[config.mk]
export PLATFORM = asap7
export DESIGN_NAME = quad_decoder_flat
export DESIGN_NICKNAME = d
export VERILOG_FILES = /design/src/rtl/quad_decoder_pkg.sv /design/src/rtl/quad_decoder_if.sv /design/src/rtl/quad_chan_filter.sv /design/src/rtl/quad_decoder.sv /design/src/flat_wrapper.sv
export SDC_FILE = /design/constraint.sdc
export NUM_CORES = 1
export LEC_CHECK = 0
export BUFFER_PORTS_ARGS = -buffer_cell BUFx2_ASAP7_75t_R
export CORE_MARGIN = 1.2
export CORE_UTILIZATION = 40
export CORNER = BC
export CTS_CLUSTER_SIZE = 40
export DETAILED_ROUTE_END_ITERATION = 8
export SLEW_MARGIN = 30
export SYNTH_ARGS = -nofsm -noshare
export SYNTH_HDL_FRONTEND = slang
export SYNTH_SLANG_ARGS = --single-unit
[constraint.sdc]
# times in ps, capacitances in fF
create_clock -name clk -period 330 [get_ports clk]
set_input_delay 66 -clock clk [delete_from_list [all_inputs] [get_ports clk]]
set_output_delay 66 -clock clk [all_outputs]
set_load 5 [all_outputs]
[src/rtl/quad_decoder_pkg.sv]
// Shared encodings and phase helpers for the quadrature decoder.
package quad_decoder_pkg;

    typedef enum logic [1:0] {
        CTRL_HOLD = 2'b00,
        CTRL_INC  = 2'b01,
        CTRL_DEC  = 2'b10
    } ctrl_e;

    typedef enum logic {
        ST_SETTLE = 1'b0,
        ST_RUN    = 1'b1
    } state_e;

    localparam int unsigned PHASE_W = 2;

    // Successor of a phase in the forward (INC) sequence 00->01->11->10->00.
    function automatic logic [PHASE_W-1:0] phase_fwd(input logic [PHASE_W-1:0] p);
        logic [PHASE_W-1:0] n;
        case (p)
            2'b00:   n = 2'b01;
            2'b01:   n = 2'b11;
            2'b11:   n = 2'b10;
            default: n = 2'b00;
        endcase
        return n;
    endfunction

    // Direction of a legal single-bit phase change.
    function automatic ctrl_e phase_step(input logic [PHASE_W-1:0] prev,
                                         input logic [PHASE_W-1:0] cur);
        ctrl_e c;
        if (cur == phase_fwd(prev)) begin
            c = CTRL_INC;
        end else begin
            c = CTRL_DEC;
        end
        return c;
    endfunction

endpackage

[src/rtl/quad_decoder_if.sv]
// Quadrature inputs, enable and decoded outputs bundled as one port.
interface quad_decoder_if #(
    parameter int unsigned ERR_W = 8
);
    logic             en;
    logic             a_in;
    logic             b_in;
    logic [1:0]       control;
    logic             err;
    logic [ERR_W-1:0] err_cnt;
    logic             ready;

    modport master (
        output en, a_in, b_in,
        input  control, err, err_cnt, ready
    );

    modport slave (
        input  en, a_in, b_in,
        output control, err, err_cnt, ready
    );
endinterface

[src/rtl/quad_chan_filter.sv]
// One quadrature channel: synchronizer chain followed by an agreement filter.
module quad_chan_filter #(
    parameter int unsigned SYNC_STAGES = 2,
    parameter int unsigned FILT_CNT    = 4
) (
    input  logic clk,
    input  logic rst,
    input  logic din,
    output logic dout
);

    localparam int unsigned CNT_W = 4;

    logic [SYNC_STAGES-1:0] sync_q;
    logic                   sync;
    logic [CNT_W-1:0]       cnt_q;
    logic                   filt_q;

    assign sync = sync_q[SYNC_STAGES-1];
    assign dout = filt_q;

    // Shift the raw input through the synchronizer chain.
    always_ff @(posedge clk) begin
        if (rst) begin
            sync_q <= '0;
        end else begin
            sync_q <= {sync_q[SYNC_STAGES-2:0], din};
        end
    end

    // Accept a new level only after FILT_CNT consecutive disagreeing samples.
    always_ff @(posedge clk) begin
        if (rst) begin
            filt_q <= 1'b0;
            cnt_q  <= '0;
        end else if (sync != filt_q) begin
            if (cnt_q == CNT_W'(FILT_CNT - 1)) begin
                filt_q <= sync;
                cnt_q  <= '0;
            end else begin
                cnt_q <= cnt_q + CNT_W'(1);
            end
        end else begin
            cnt_q <= '0;
        end
    end

endmodule

[src/rtl/quad_decoder.sv]
// Quadrature decoder: filtered A/B phase to registered INC/DEC/err pulses.
module quad_decoder
    import quad_decoder_pkg::*;
#(
    parameter int unsigned SYNC_STAGES = 2,
    parameter int unsigned FILT_CNT    = 4,
    parameter int unsigned ERR_W       = 8
) (
    input  logic           clk,
    input  logic           rst,
    quad_decoder_if.slave  bus
);

    localparam int unsigned SETTLE_LEN = SYNC_STAGES + FILT_CNT + 1;
    localparam int unsigned SETTLE_W   = $clog2(SETTLE_LEN);

    logic               a_f;
    logic               b_f;
    logic [PHASE_W-1:0] phase;

    state_e             state_q,   state_nx;
    logic [SETTLE_W-1:0] settle_q, settle_nx;
    logic [PHASE_W-1:0] prev_q,    prev_nx;
    ctrl_e              ctrl_q,    ctrl_nx;
    logic               err_q,     err_nx;
    logic [ERR_W-1:0]   err_cnt_q, err_cnt_nx;
    logic               ready_q,   ready_nx;

    quad_chan_filter #(
        .SYNC_STAGES (SYNC_STAGES),
        .FILT_CNT    (FILT_CNT)
    ) u_chan_a (
        .clk  (clk),
        .rst  (rst),
        .din  (bus.a_in),
        .dout (a_f)
    );

    quad_chan_filter #(
        .SYNC_STAGES (SYNC_STAGES),
        .FILT_CNT    (FILT_CNT)
    ) u_chan_b (
        .clk  (clk),
        .rst  (rst),
        .din  (bus.b_in),
        .dout (b_f)
    );

    assign phase = {a_f, b_f};

    // Next state and next outputs; previous phase always follows the filtered phase.
    always_comb begin
        state_nx   = state_q;
        settle_nx  = settle_q;
        prev_nx    = phase;
        ctrl_nx    = CTRL_HOLD;
        err_nx     = 1'b0;
        err_cnt_nx = err_cnt_q;
        case (state_q)
            ST_SETTLE: begin
                if (settle_q == SETTLE_W'(SETTLE_LEN - 1)) begin
                    state_nx = ST_RUN;
                end else begin
                    settle_nx = settle_q + SETTLE_W'(1);
                end
            end
            ST_RUN: begin
                if (phase != prev_q) begin
                    if ((phase ^ prev_q) == 2'b11) begin
                        err_nx = 1'b1;
                        if (err_cnt_q != {ERR_W{1'b1}}) begin
                            err_cnt_nx = err_cnt_q + ERR_W'(1);
                        end
                    end else if (bus.en) begin
                        ctrl_nx = phase_step(prev_q, phase);
                    end
                end
            end
            default: begin
                state_nx = ST_SETTLE;
            end
        endcase
        ready_nx = (state_nx == ST_RUN);
    end

    // State, phase history and output registers.
    always_ff @(posedge clk) begin
        if (rst) begin
            state_q   <= ST_SETTLE;
            settle_q  <= '0;
            prev_q    <= '0;
            ctrl_q    <= CTRL_HOLD;
            err_q     <= 1'b0;
            err_cnt_q <= '0;
            ready_q   <= 1'b0;
        end else begin
            state_q   <= state_nx;
            settle_q  <= settle_nx;
            prev_q    <= prev_nx;
            ctrl_q    <= ctrl_nx;
            err_q     <= err_nx;
            err_cnt_q <= err_cnt_nx;
            ready_q   <= ready_nx;
        end
    end

    assign bus.control = ctrl_q;
    assign bus.err     = err_q;
    assign bus.err_cnt = err_cnt_q;
    assign bus.ready   = ready_q;

endmodule

[src/flat_wrapper.sv]
// flat-port wrapper written by rule: the top's interface ports become plain ports
module quad_decoder_flat import quad_decoder_pkg::*;
#(
    parameter int unsigned SYNC_STAGES = 2,
    parameter int unsigned FILT_CNT    = 4,
    parameter int unsigned ERR_W       = 8
)
  (clk, rst, bus_en, bus_a_in, bus_b_in, bus_control, bus_err, bus_err_cnt, bus_ready);
  quad_decoder_if #(.ERR_W(ERR_W)) bus_i ();
  input  logic clk;
  input  logic rst;
  input wire logic [$bits(bus_i.en)-1:0] bus_en;
  input wire logic [$bits(bus_i.a_in)-1:0] bus_a_in;
  input wire logic [$bits(bus_i.b_in)-1:0] bus_b_in;
  output wire logic [$bits(bus_i.control)-1:0] bus_control;
  output wire logic [$bits(bus_i.err)-1:0] bus_err;
  output wire logic [$bits(bus_i.err_cnt)-1:0] bus_err_cnt;
  output wire logic [$bits(bus_i.ready)-1:0] bus_ready;
  assign bus_i.en = bus_en;
  assign bus_i.a_in = bus_a_in;
  assign bus_i.b_in = bus_b_in;
  assign bus_control = bus_i.control;
  assign bus_err = bus_i.err;
  assign bus_err_cnt = bus_i.err_cnt;
  assign bus_ready = bus_i.ready;
  quad_decoder #(.SYNC_STAGES(SYNC_STAGES), .FILT_CNT(FILT_CNT), .ERR_W(ERR_W)) u_core (.clk(clk), .rst(rst), .bus(bus_i));
endmodule
### Yosys cells after proc, flatten, opt, wreduce, memory -nomap -nowiden

Index checks and enable logic that the tools add are counted.

* equality and inequality tests: 11
* mux-type cells: 9
* $add $sub $neg: 4
* bitwise operators: 7
* reductions and logical operators: 9

Operator list (number)
* $mux W2: 5
* $reduce_or A3 Y1: 3
* $add A4 B1 Y4 const B: 2
* $add A8 B1 Y8 const B: 1
* $eq A4 B2 Y1 const B: 2
* $ne A8 B8 Y1 const B: 1
* $not A1 Y1: 6
* $pmux W2 S3: 1
* $reduce_and A2 Y1: 3
* $reduce_or A5 Y1: 1
* $eq A2 B2 Y1 const B: 2
* $reduce_and A4 Y1: 1
* $add A3 B1 Y3 const B: 1
* $eq A3 B3 Y1 const B: 1
* $mux W1: 3
* $eq A2 B1 Y1 const B: 1
* $eq A2 B2 Y1: 1
* $logic_not A2 Y1: 1
* $ne A1 B1 Y1: 2
* $ne A2 B2 Y1: 1
* $xor A2 B2 Y2: 1

* register bits after elaboration: 31
* logic and storage cells: 52
* input port bits: 5
* output and inout bits: 12

### Logic depth before layout (Yosys ltp)

Gate-level depths: netlist of the first run.

* word-level depth: 8
* depth in mapped cells: 5
* gate-level depth less buffers: 4

### Hierarchy

Synthesis of the first run repeated with hierarchy kept, for this count alone.

* cells, all modules: 141
* area total of the unflattened synthesis: 19.435 µm²

By module, submodules not included
* quad_decoder: seq. area each 4.957 µm², cells an instance 87, area each 11.416 µm², times used 1
* quad_chan_filter: seq. area each 2.041 µm², cells an instance 27, area each 4.010 µm², times used 2

### Worst setup path before layout of the first run

OpenSTA, ideal clock, no wires.

* kind: reg2reg
* from: register u_core.u_chan_a.filt_q (netlist: u_core.u_chan_a.dout)
* to: register u_core.err_cnt_q[5] (netlist: u_core.bus.err_cnt[5])
* arrival: 163.4 ps
* setup slack: 156.5 ps
* setup time: 10.1 ps
* cell stages (with the launch flop): 5
* data required time: 319.9 ps
* period minus slack after synthesis: 173.5 ps
* path buffers: 0
* path through: DFFHQNx1 -> XNOR2x2 -> OR3x2 -> OR4x1 -> OA211x2

* word-level cells in the longest chain between the ends: 3
* elaborated cells on any way between the ends: 4
* classes of those cells: 2 x eq/ne; 1 x bitwise; 1 x reduce/logical

Ends and longest elaborated chain
* from (decl): line quad_chan_filter.sv:17 `logic filt_q;`
* from (signal assigned): line quad_chan_filter.sv:38 `filt_q <= sync;`
* $xor A2 B2 Y2: line quad_decoder.sv:69 `if ((phase ^ prev_q) == 2'b11) begin`
* $eq A2 B2 Y1: line quad_decoder.sv:69
* $reduce_and A4 Y1 (no line) (*)
* to (signal assigned): line quad_decoder.sv:102 `err_cnt_q <= err_cnt_nx;`
* to (decl): line quad_decoder.sv:26 `logic [ERR_W-1:0] err_cnt_q, err_cnt_nx;`

Mark *: on every way between the ends. The rest lies on a longest branch, timed or not.
A chain may end at the register's enable or synchronous reset.

==> results of run 1 <==
==> cell families after synthesis <==
family	count (synthesis)
compound gates	22
xor+xnor	11
buf+inv	27
flops	31
simple gates	48
==> cells in the final DEF (no fill, tap or decap) <==
cell	n
AND2x2	6
XOR2x2	6
BUFx2	21
DFFHQNx1	31
OA21x2	4
AND4x1	2
OR3x2	1
NOR3x1	1
NOR2x1	10
AND3x1	8
AND5x1	1
AOI211x1	1
OA211x2	6
OAI21x1	6
OR4x1	6
XNOR2x2	4
INVx1	22
NAND2x1	2
OR3x1	8
XNOR2x1	1
BUFx12	1
BUFx4f	1
AND3x2	1
AOI21x1	5
OR5x1	2
==> worst max-delay path, cell delays in order, from the launching register on <==
cell and delay (ps):
DFFHQNx1 59, INVx1 27, BUFx2 25
==> state kept, by name (all words and copies together), names as in the netlist, 2 cells and up <==
signal / count
u_core.settle_q: 3
u_core.u_chan_a.sync_q: 2
u_core.prev_q: 2
u_core.u_chan_b.sync_q: 2
u_core.u_chan_a.cnt_q: 4
u_core.u_chan_b.cnt_q: 4
u_core.bus.control: 2
u_core.bus.err_cnt: 8
==> per-layer routing <==
metal / global-route usage / up-vias / share of wire
M1: - / 495 / -
M2: 0.0900 / 596 / 0.42
M3: 0.0770 / 40 / 0.46
M4: 0.0247 / 15 / 0.070
M5: 0.0194 / 0 / 0.041
M6: 0 / 0 / 0
M7: 0 / - / 0
==> final cells by class <==
cell class | instances | area share
well taps | 50 | 0.0657
inverters | 22 | 0.0434
multi-input cells | 81 | 0.399
clock buffers | 7 | 0.0322
repair buffers | 16 | 0.0526
flip-flops and latches | 31 | 0.407
==> report_power, final <==
part,internal (mW),total [mW],switching [mW]
registers,0.143,0.146,0.00267
logic,0.00574,0.0110,0.00522
clock network,0.0480,0.0950,0.0470
==> how the worst max path moves through the flow <==
| stage | from | end | cells past startpoint |
|---|---|---|---|
| finish | u_core.state_q$_SDFF_PP0_ | bus_ready | 2 |
| global route | u_core.state_q$_SDFF_PP0_ | bus_ready | 2 |
| CTS | u_core.state_q$_SDFF_PP0_ | bus_ready | 2 |
| detailed placement | rst | u_core.u_chan_b.dout$_SDFFE_PP0P_ | 3 |
| global placement | rst | u_core.bus.err_cnt[1]$_SDFFE_PP0P_ | 3 |
| floorplan | u_core.u_chan_a.dout$_SDFFE_PP0P_ | u_core.bus.err_cnt[5]$_SDFFE_PP0P_ | 4 |
==> impl_metrics.py, run 1 <==
metrics = {
    "cells_and_area": {
        "syn_to_final_growth_pct": 15.4,
        "drive_gt1_frac": 0.325,
        "regArea_um2": 9.04,
        "fillers": 244,
        "final_core_util": 0.479,
        "stdcell_count": 207,
        "num_antenna_cells": 0,
        "multiInputGateArea_um2": 8.85,
        "stdcell_area_um2": 22.2,
        "nets": 162,
    },
    "setup_path": {
        "crit_fanout": 9,
        "regToRegSetupSlack_ps": 150,
        "r2r-end": "u_core.bus.err_cnt[7]$_SDFFE_PP0P_",
        "crit_type": "flip-flop to output pin",
        "r2r-start": "u_core.bus.err_cnt[3]$_SDFFE_PP0P_",
        "endpoint_kind": "output pin",
        "worst_ep_required_time_ps": 264,
        "worstSetupStartpointType": "flip-flop",
        "rr_worst_depth": 4,
        "critPathArrivalTime_ps": 149,
    },
    "yosys": {
        "yosys.area_share.simple": 0.234,
        "yosysMostFrequentCell": "DFFHQNx1",
        "synth_top_cells_by_area": "DFFHQNx1 47%, INVx1 5.0%, XOR2x2 5.0%, NOR2x1 4.5%, AND3x1 3.6%",
        "postSynthAreaPerCell_um2": 0.138,
        "async_flop_share": 0,
        "yosysUniqueCellTypes": 24,
        "syn_inst": 139,
        "synth_compound_area_frac": 0.133,
        "synth_flop_cell": "DFFHQNx1",
        "ys_ff_latch": 31,
        "synth_comb_area_leader": "simple AND/OR/NAND/NOR gates",
        "synthXorXnorAreaFrac": 0.0925,
        "ys_warn_count": 1,
        "yosysTopAreaCellShare": 0.470,
        "synth_fa_ha_area_frac": 0,
        "yosysTopAreaCell": "DFFHQNx1",
        "synthTopCellsByCount": "31 x DFFHQNx1, 22 x INVx1, 10 x NOR2x1",
        "yosysSeqAreaShare": 0.470,
        "syn_nets": 144,
        "netlist_area_um2": 19.2,
    },
    "sta": {
        "finalSetupViolCount": 0,
        "fin_tns_setup_ps": 0,
        "worstMarginPinSlew_ps": 97.2,
        "holdWs_ps": 33.4,
        "rsz0062_at_grt": "false",
        "max_slew_margin": 0.696,
        "fin_worst_skew_ps": 2.32,
        "hold_viol": 0,
        "period_minus_slack_ps": 215,
        "layout_setup_ws_ps": 115,
        "post-route-period-util": 0.652,
        "fmax_mhz": 4640,
        "slew_viol_final": 0,
    },
    "cts": {
        "hold_buffers": 0,
        "insertion_delay_ps": 36,
        "cts_tree": "done",
        "numCtsBuffers": 5,
        "cts_setup_buffers": 0,
        "clock-sinks": 31,
        "clk_transition_reported_paths_ps": 21,
        "clockBufferDepth": 2,
        "cts_htree_levels": 2,
        "cts_root_buf": "BUFx2",
        "postCtsResizedCells": 0,
    },
    "place": {
        "dp_cells": 200,
        "gp_congestion": 0.476,
        "io_buffers": 16,
        "placed_area_um2": 21.5,
        "dpl_worst_slack_ps": 122,
        "dp_hpwl_um": 203,
    },
    "routing": {
        "dr.pass1.iters": 3,
        "vias_per_cell": 5.54,
        "drtAntennaViolNets": 0,
        "drtIter0Drc": 6,
        "num_vias": 1146,
        "m2_length_um": 114,
        "post-route-drc-count": 0,
        "wl_per_cell_um": 1.30,
        "routed_wl_um": 270,
        "wl_m4_um": 19,
        "route.m3.wl_um": 124,
    },
    "global_routing": {
        "grt_overflow_total": 0,
        "grt_use_total": 0.0428,
        "grt_pass1_wl_um": 477,
        "grt_pass1_vias": 1121,
        "grt_max_degree": 22,
    },
    "power_and_ir_drop": {
        "p_per_area_nw_per_um2": 11400,
        "vdd_ir_drop_max_mv": 2.52,
        "finalPower_uw": 252,
        "leakage_nw": 12.7,
    },
    "job": {
        "drv_cap": 0,
    },
    "floorplanning": {
        "die_area_um2": 87.1,
        "ioPinCount": 17,
        "start_util": 0.415,
        "fp.dieH_um": 9.33,
        "core_area_um2": 46.3,
        "row_count": 25,
        "dieWidth_um": 9.33,
    },
    "hold_path": {
        "min_path_cells": 1,
        "min_to": "u_core.u_chan_b.sync_q[1]$_SDFF_PP0_",
        "hp-start": "u_core.u_chan_b.sync_q[0]$_SDFF_PP0_",
        "hold_class": "flip-flop to flip-flop",
    },
    "run_status": {
        "status": "finished, final reports clean",
    },
}
Power figures use the tool's default switching activity.
==> inputs of run 2 (changes only) <==
==> constraint.sdc (replaced) <==
# times in ps, capacitances in fF
create_clock -name clk -period 178 [get_ports clk]
set_input_delay 35.6 -clock clk [delete_from_list [all_inputs] [get_ports clk]]
set_output_delay 35.6 -clock clk [all_outputs]
set_load 5 [all_outputs]
==> run 2 against run 1 <==
Compared with the run above: cell count grew 6.3%; clock power rose by 32%; hold slack lost 24 ps; clock-buffer cell count down 1; register-to-register slack worse by 140 ps; flip-flop and latch count unchanged; global-route usage is 0.17 points higher; wire length rose by 7.4%; sequential share of layout area shrank 1.7 points; critical path depth grew 2.
==> impl_metrics.py, run 2 (synthesized netlist as in run 1, its figures left out) <==
metrics = {
    "run_status": {
        "status": "finished, final reports clean",
    },
    "setup_path": {
        "cp-endpoint": "u_core.bus.err_cnt[6]$_SDFFE_PP0P_",
        "regToRegSetupSlack_ps": 13,
        "crit_fanout": 5,
        "crit_type": "flip-flop to flip-flop",
        "critPathArrivalTime_ps": 200,
        "r2r-start": "u_core.bus.err_cnt[0]$_SDFFE_PP0P_",
        "rr_worst_depth": 4,
        "endpoint_kind": "flip-flop",
        "worstSetupStartpointType": "flip-flop",
        "cp-startpoint": "u_core.bus.err_cnt[0]$_SDFFE_PP0P_",
        "worst_ep_required_time_ps": 214,
        "r2r-end": "u_core.bus.err_cnt[6]$_SDFFE_PP0P_",
    },
    "sta": {
        "fmax_mhz": 6070,
        "worstMarginPinSlew_ps": 36.6,
        "max_slew_margin": 0.886,
        "period_minus_slack_ps": 165,
        "rsz0062_at_grt": "false",
        "post-route-period-util": 0.925,
        "finalSetupViolCount": 0,
        "layout_setup_ws_ps": 13.4,
        "fin_tns_setup_ps": 0,
        "slew_viol_final": 0,
        "hold_viol": 0,
        "fin_worst_skew_ps": 2.64,
    },
    "cts": {
        "clockBufferDepth": 2,
        "insertion_delay_ps": 36,
        "hold_buffers": 0,
        "cts_root_buf": "BUFx2",
        "cts_htree_levels": 2,
        "clock-sinks": 31,
        "numCtsBuffers": 5,
        "clk_transition_reported_paths_ps": 19,
        "cts_tree": "done",
    },
    "cells_and_area": {
        "largest_reg_flops": 8,
        "drive_gt1_frac": 0.382,
        "regArea_um2": 9.05,
        "num_antenna_cells": 0,
        "fillers": 257,
        "final_cell_mix": "30 x DFFHQNx1, 22 x INVx1, 22 x BUFx2",
        "final_core_util": 0.501,
        "syn_to_final_growth_pct": 20.7,
        "layout_commonest_cell": "DFFHQNx1",
        "stdcell_count": 220,
        "nets": 176,
        "multiInputGateArea_um2": 8.85,
    },
    "floorplanning": {
        "row_count": 25,
        "fp.dieH_um": 9.33,
        "dieWidth_um": 9.33,
        "core_area_um2": 46.3,
        "die_area_um2": 87.1,
        "ioPinCount": 17,
        "start_util": 0.415,
    },
    "place": {
        "dp_cells": 213,
        "dp_hpwl_um": 226,
        "dpl_worst_slack_ps": 11.2,
        "gp_congestion": 0.476,
        "io_buffers": 16,
    },
    "routing": {
        "wl_per_cell_um": 1.32,
        "m2_length_um": 125,
        "routed.top_layer": "M5",
        "post-route-drc-count": 0,
        "route.m3.wl_um": 131,
        "drtIter0Drc": 15,
        "drtAntennaViolNets": 0,
        "wl_m4_um": 21,
        "vias_per_cell": 5.66,
        "routed_wl_um": 290,
        "num_vias": 1246,
        "dr.pass1.iters": 2,
    },
    "global_routing": {
        "grt_use_total": 0.0445,
        "grt_pass1_wl_um": 490,
        "grt_overflow_total": 0,
        "grt_pass1_vias": 1154,
        "grt_max_degree": 16,
    },
    "power_and_ir_drop": {
        "vdd_ir_drop_max_mv": 3.14,
        "leakage_nw": 14.5,
        "p_per_area_nw_per_um2": 18000,
    },
    "job": {
        "drv_cap": 0,
    },
    "hold_path": {
        "hold_class": "input pin to flip-flop",
    },
}
[run 2: changes by cell type in the layout (fill, tap and decap cells not counted), sizes merged]
cell	previous run	this run
BUF	23	36
[run 2: where the power goes]
| part | switching (mW) | internal (mW) |
|---|---|---|
| Sequential | 0.00461 | 0.266 |
| Clock | 0.0798 | 0.0451 |
| Combinational | 0.0104 | 0.0125 |
| Total | 0.0949 | 0.324 |
[run 2: final cells by class]
cell class / count / area share
clock buffer: 6 / 0.0188
tap: 50 / 0.0628
timing repair buffer: 30 / 0.106
sequential: 31 / 0.390
multi-input combinational: 81 / 0.381
inverter: 22 / 0.0415
[run 2: worst min-delay path by stage]
stage	startpoint	endpoint	slack, ps	cells past startpoint
2_1_floorplan	u_core.u_chan_a.sync_q[0]$_SDFF_PP0_	u_core.u_chan_a.sync_q[1]$_SDFF_PP0_	33	1
6_report	bus_b_in	u_core.u_chan_b.sync_q[0]$_SDFF_PP0_	10	2
5_1_grt	bus_b_in	u_core.u_chan_b.sync_q[0]$_SDFF_PP0_	7	2
3_5_place_dp	u_core.u_chan_a.sync_q[0]$_SDFF_PP0_	u_core.u_chan_a.sync_q[1]$_SDFF_PP0_	34	1
4_1_cts	bus_b_in	u_core.u_chan_b.sync_q[0]$_SDFF_PP0_	8	2
3_3_place_gp	u_core.u_chan_a.sync_q[0]$_SDFF_PP0_	u_core.u_chan_a.sync_q[1]$_SDFF_PP0_	33	1
[run 2: what timing repair did]
action	4_1_cts	5_1_grt
gates resized for setup	1	0
endpoints found under the setup margin	1	0
hold endpoints to repair	0	0
setup buffers	1	0
[run 2: worst max-delay path: stages, from the launching register on]
cell and delay (ps):
DFFHQNx1 50, OR5x1 36, OR4x1 37, OR4x1 29, AND3x2 14
[run 2: metrics by stage]
step	cell area, µm²	hold slack (ps)	power (mW)
2_1_floorplan	19.2	32.8	0.299
3_3_place_gp	22.7	33.0	0.303
3_5_place_dp	22.7	33.5	0.304
4_1_cts	23.2	8.29	0.422
5_1_grt	23.2	6.63	0.433
6_report	23.2	9.61	0.419
[run 2: layer usage]
metal / global-route usage / vias up
M5: 0.0180 / 0
M4: 0.0242 / 13
M2: 0.0961 / 658
M7: 0 / -
M3: 0.0805 / 53
M1: - / 522
M6: 0 / 0
==> inputs of run 3 (changes only) <==
==> constraint.sdc (replaced) <==
# times in ps, capacitances in fF
create_clock -name clk -period 200 [get_ports clk]
set_input_delay 40 -clock clk [delete_from_list [all_inputs] [get_ports clk]]
set_output_delay 40 -clock clk [all_outputs]
set_load 5 [all_outputs]
==> run 3 against run 2 <==
Compared with the run above: first-iteration DRC count increased by 53%; sequential share of layout area grew 1.4 points; combinational power decreased by 16%; register-to-register slack gained 8 ps; flip-flop and latch count unchanged; via count shrank 4.0%; critical path depth is the same; power is 11% lower; worst setup slack improved by 7.8 ps; final area decreased by 3.7%; cell count down 4.1%; critical path type unchanged.
==> impl_metrics.py, run 3 (synthesized netlist as in run 1, its figures left out) <==
metrics = {
    "sta": {
        "rsz0062_at_grt": "false",
        "fmax_mhz": 5590,
        "max_slew_margin": 0.702,
        "fin_worst_skew_ps": 3.15,
        "holdWs_ps": 14.5,
        "hold_viol": 0,
        "post-route-period-util": 0.894,
        "slew_viol_final": 0,
        "fin_tns_setup_ps": 0,
        "finalSetupViolCount": 0,
        "period_minus_slack_ps": 179,
        "worstMarginPinSlew_ps": 95.2,
    },
    "cts": {
        "clock-sinks": 31,
        "clk_transition_reported_paths_ps": 21,
        "cts_tree": "done",
        "insertion_delay_ps": 36,
        "cts_setup_buffers": 0,
        "cts_htree_levels": 2,
        "numCtsBuffers": 5,
        "cts_root_buf": "BUFx2",
        "postCtsResizedCells": 0,
        "clockBufferDepth": 2,
        "hold_buffers": 0,
    },
    "cells_and_area": {
        "nets": 167,
        "num_antenna_cells": 0,
        "final_cell_mix": "31 x DFFHQNx1, 22 x INVx1, 22 x BUFx2",
        "final_core_util": 0.483,
        "stdcell_area_um2": 22.4,
        "drive_gt1_frac": 0.342,
        "syn_to_final_growth_pct": 16.2,
        "largest_reg_flops": 8,
        "layout_commonest_cell": "DFFHQNx1",
    },
    "floorplanning": {
        "fp.dieH_um": 9.33,
        "dieWidth_um": 9.33,
        "core_area_um2": 46.3,
        "row_count": 25,
        "die_area_um2": 87.1,
        "ioPinCount": 17,
        "start_util": 0.415,
    },
    "place": {
        "placed_area_um2": 21.9,
        "gp_congestion": 0.475,
        "dp_hpwl_um": 206,
        "io_buffers": 16,
    },
    "power_and_ir_drop": {
        "finalPower_uw": 372,
        "leakage_nw": 13.1,
        "p_per_area_nw_per_um2": 16600,
        "vdd_ir_drop_max_mv": 2.65,
    },
    "routing": {
        "dr.pass1.iters": 2,
        "post-route-drc-count": 0,
        "drtAntennaViolNets": 0,
        "routed_wl_um": 280,
        "route.m3.wl_um": 124,
        "num_vias": 1196,
        "wl_per_cell_um": 1.33,
        "m2_length_um": 128,
        "wl_m4_um": 15,
        "drtIter0Drc": 23,
        "vias_per_cell": 5.67,
    },
    "setup_path": {
        "crit_type": "flip-flop to flip-flop",
        "rr_worst_depth": 4,
        "worst_ep_required_time_ps": 226,
        "slowest_stage": "DFFHQNx1",
        "cp.buffers_inverters": 0,
        "crit_fanout": 5,
        "critPathArrivalTime_ps": 205,
        "endpoint_kind": "flip-flop",
        "cp.depth": 4,
        "path_delay_family": "simple AND/OR/NAND/NOR gates",
        "path_cells": "OR5x1, OR4x1, OR3x1, AOI21x1",
        "worstSetupStartpointType": "flip-flop",
        "cpPeakStageDelay_ps": 50,
    },
    "global_routing": {
        "grt_overflow_total": 0,
        "grt_pass1_vias": 1154,
        "grt_use_total": 0.0439,
        "grt_pass1_wl_um": 483,
        "grt_max_degree": 22,
    },
    "hold_path": {
        "hold_class": "input pin to flip-flop",
        "min_path_cells": 2,
    },
    "run_status": {
        "status": "finished, final reports clean",
    },
    "job": {
        "drv_cap": 0,
    },
}
-- run 3: cell count changes in the layout (fill, tap and decap cells not counted) --
cell / previous run / this run
DFFHQNx1: 30 / 31
DFFHQNx2: 1 / 0
BUFx3: 13 / 5
BUFx6f: 1 / 0
-- run 3: path summary, 6_finish.rpt --
check	slack (ps)	startpoint	end
worst max register to register	21	u_core.bus.err_cnt[1]$_SDFFE_PP0P_	u_core.bus.err_cnt[7]$_SDFFE_PP0P_
worst max-delay path	21	u_core.bus.err_cnt[1]$_SDFFE_PP0P_	u_core.bus.err_cnt[7]$_SDFFE_PP0P_
worst min register to register	33	u_core.u_chan_b.sync_q[0]$_SDFF_PP0_	u_core.u_chan_b.sync_q[1]$_SDFF_PP0_
worst min-delay path	14	bus_b_in	u_core.u_chan_b.sync_q[0]$_SDFF_PP0_
-- run 3: stage by stage --
step	worst slack, ps	cells
6_report	21.2	211
5_1_grt	16.7	211
4_1_cts	22.4	211
3_5_place_dp	22.6	205
3_3_place_gp	25.4	205
2_1_floorplan	26.5	139
-- run 3: layer usage --
metal | share of wire | vias to the layer above | track usage
M7 | 0 | - | 0
M4 | 0.054 | 14 | 0.0219
M1 | - | 505 | -
M3 | 0.44 | 38 | 0.0795
M5 | 0.043 | 0 | 0.0223
M2 | 0.46 | 639 | 0.0925
M6 | 0 | 0 | 0
-- run 3: worst reg2reg max path, stage delays in order (launching register included) --
cell and delay, ps:
DFFHQNx1 50, OR5x1 45, OR4x1 39, OR3x1 25
AOI21x1 10
-- run 3: power breakdown --
| part | switching (mW) | internal [mW] | leakage, nW |
|---|---|---|---|
| logic | 0.00913 | 0.0101 | 7.80 |
| clock network | 0.0715 | 0.0401 | 0.261 |
| registers | 0.00411 | 0.237 | 5.08 |
-- run 3: area by class of cell --
class	count	area (µm²)
multi-input combinational	81	8.85
fill	234	23.9
sequential	31	9.04
inverter	22	0.962
timing repair buffer	21	1.60
tap	50	1.46
clock buffer	6	0.437
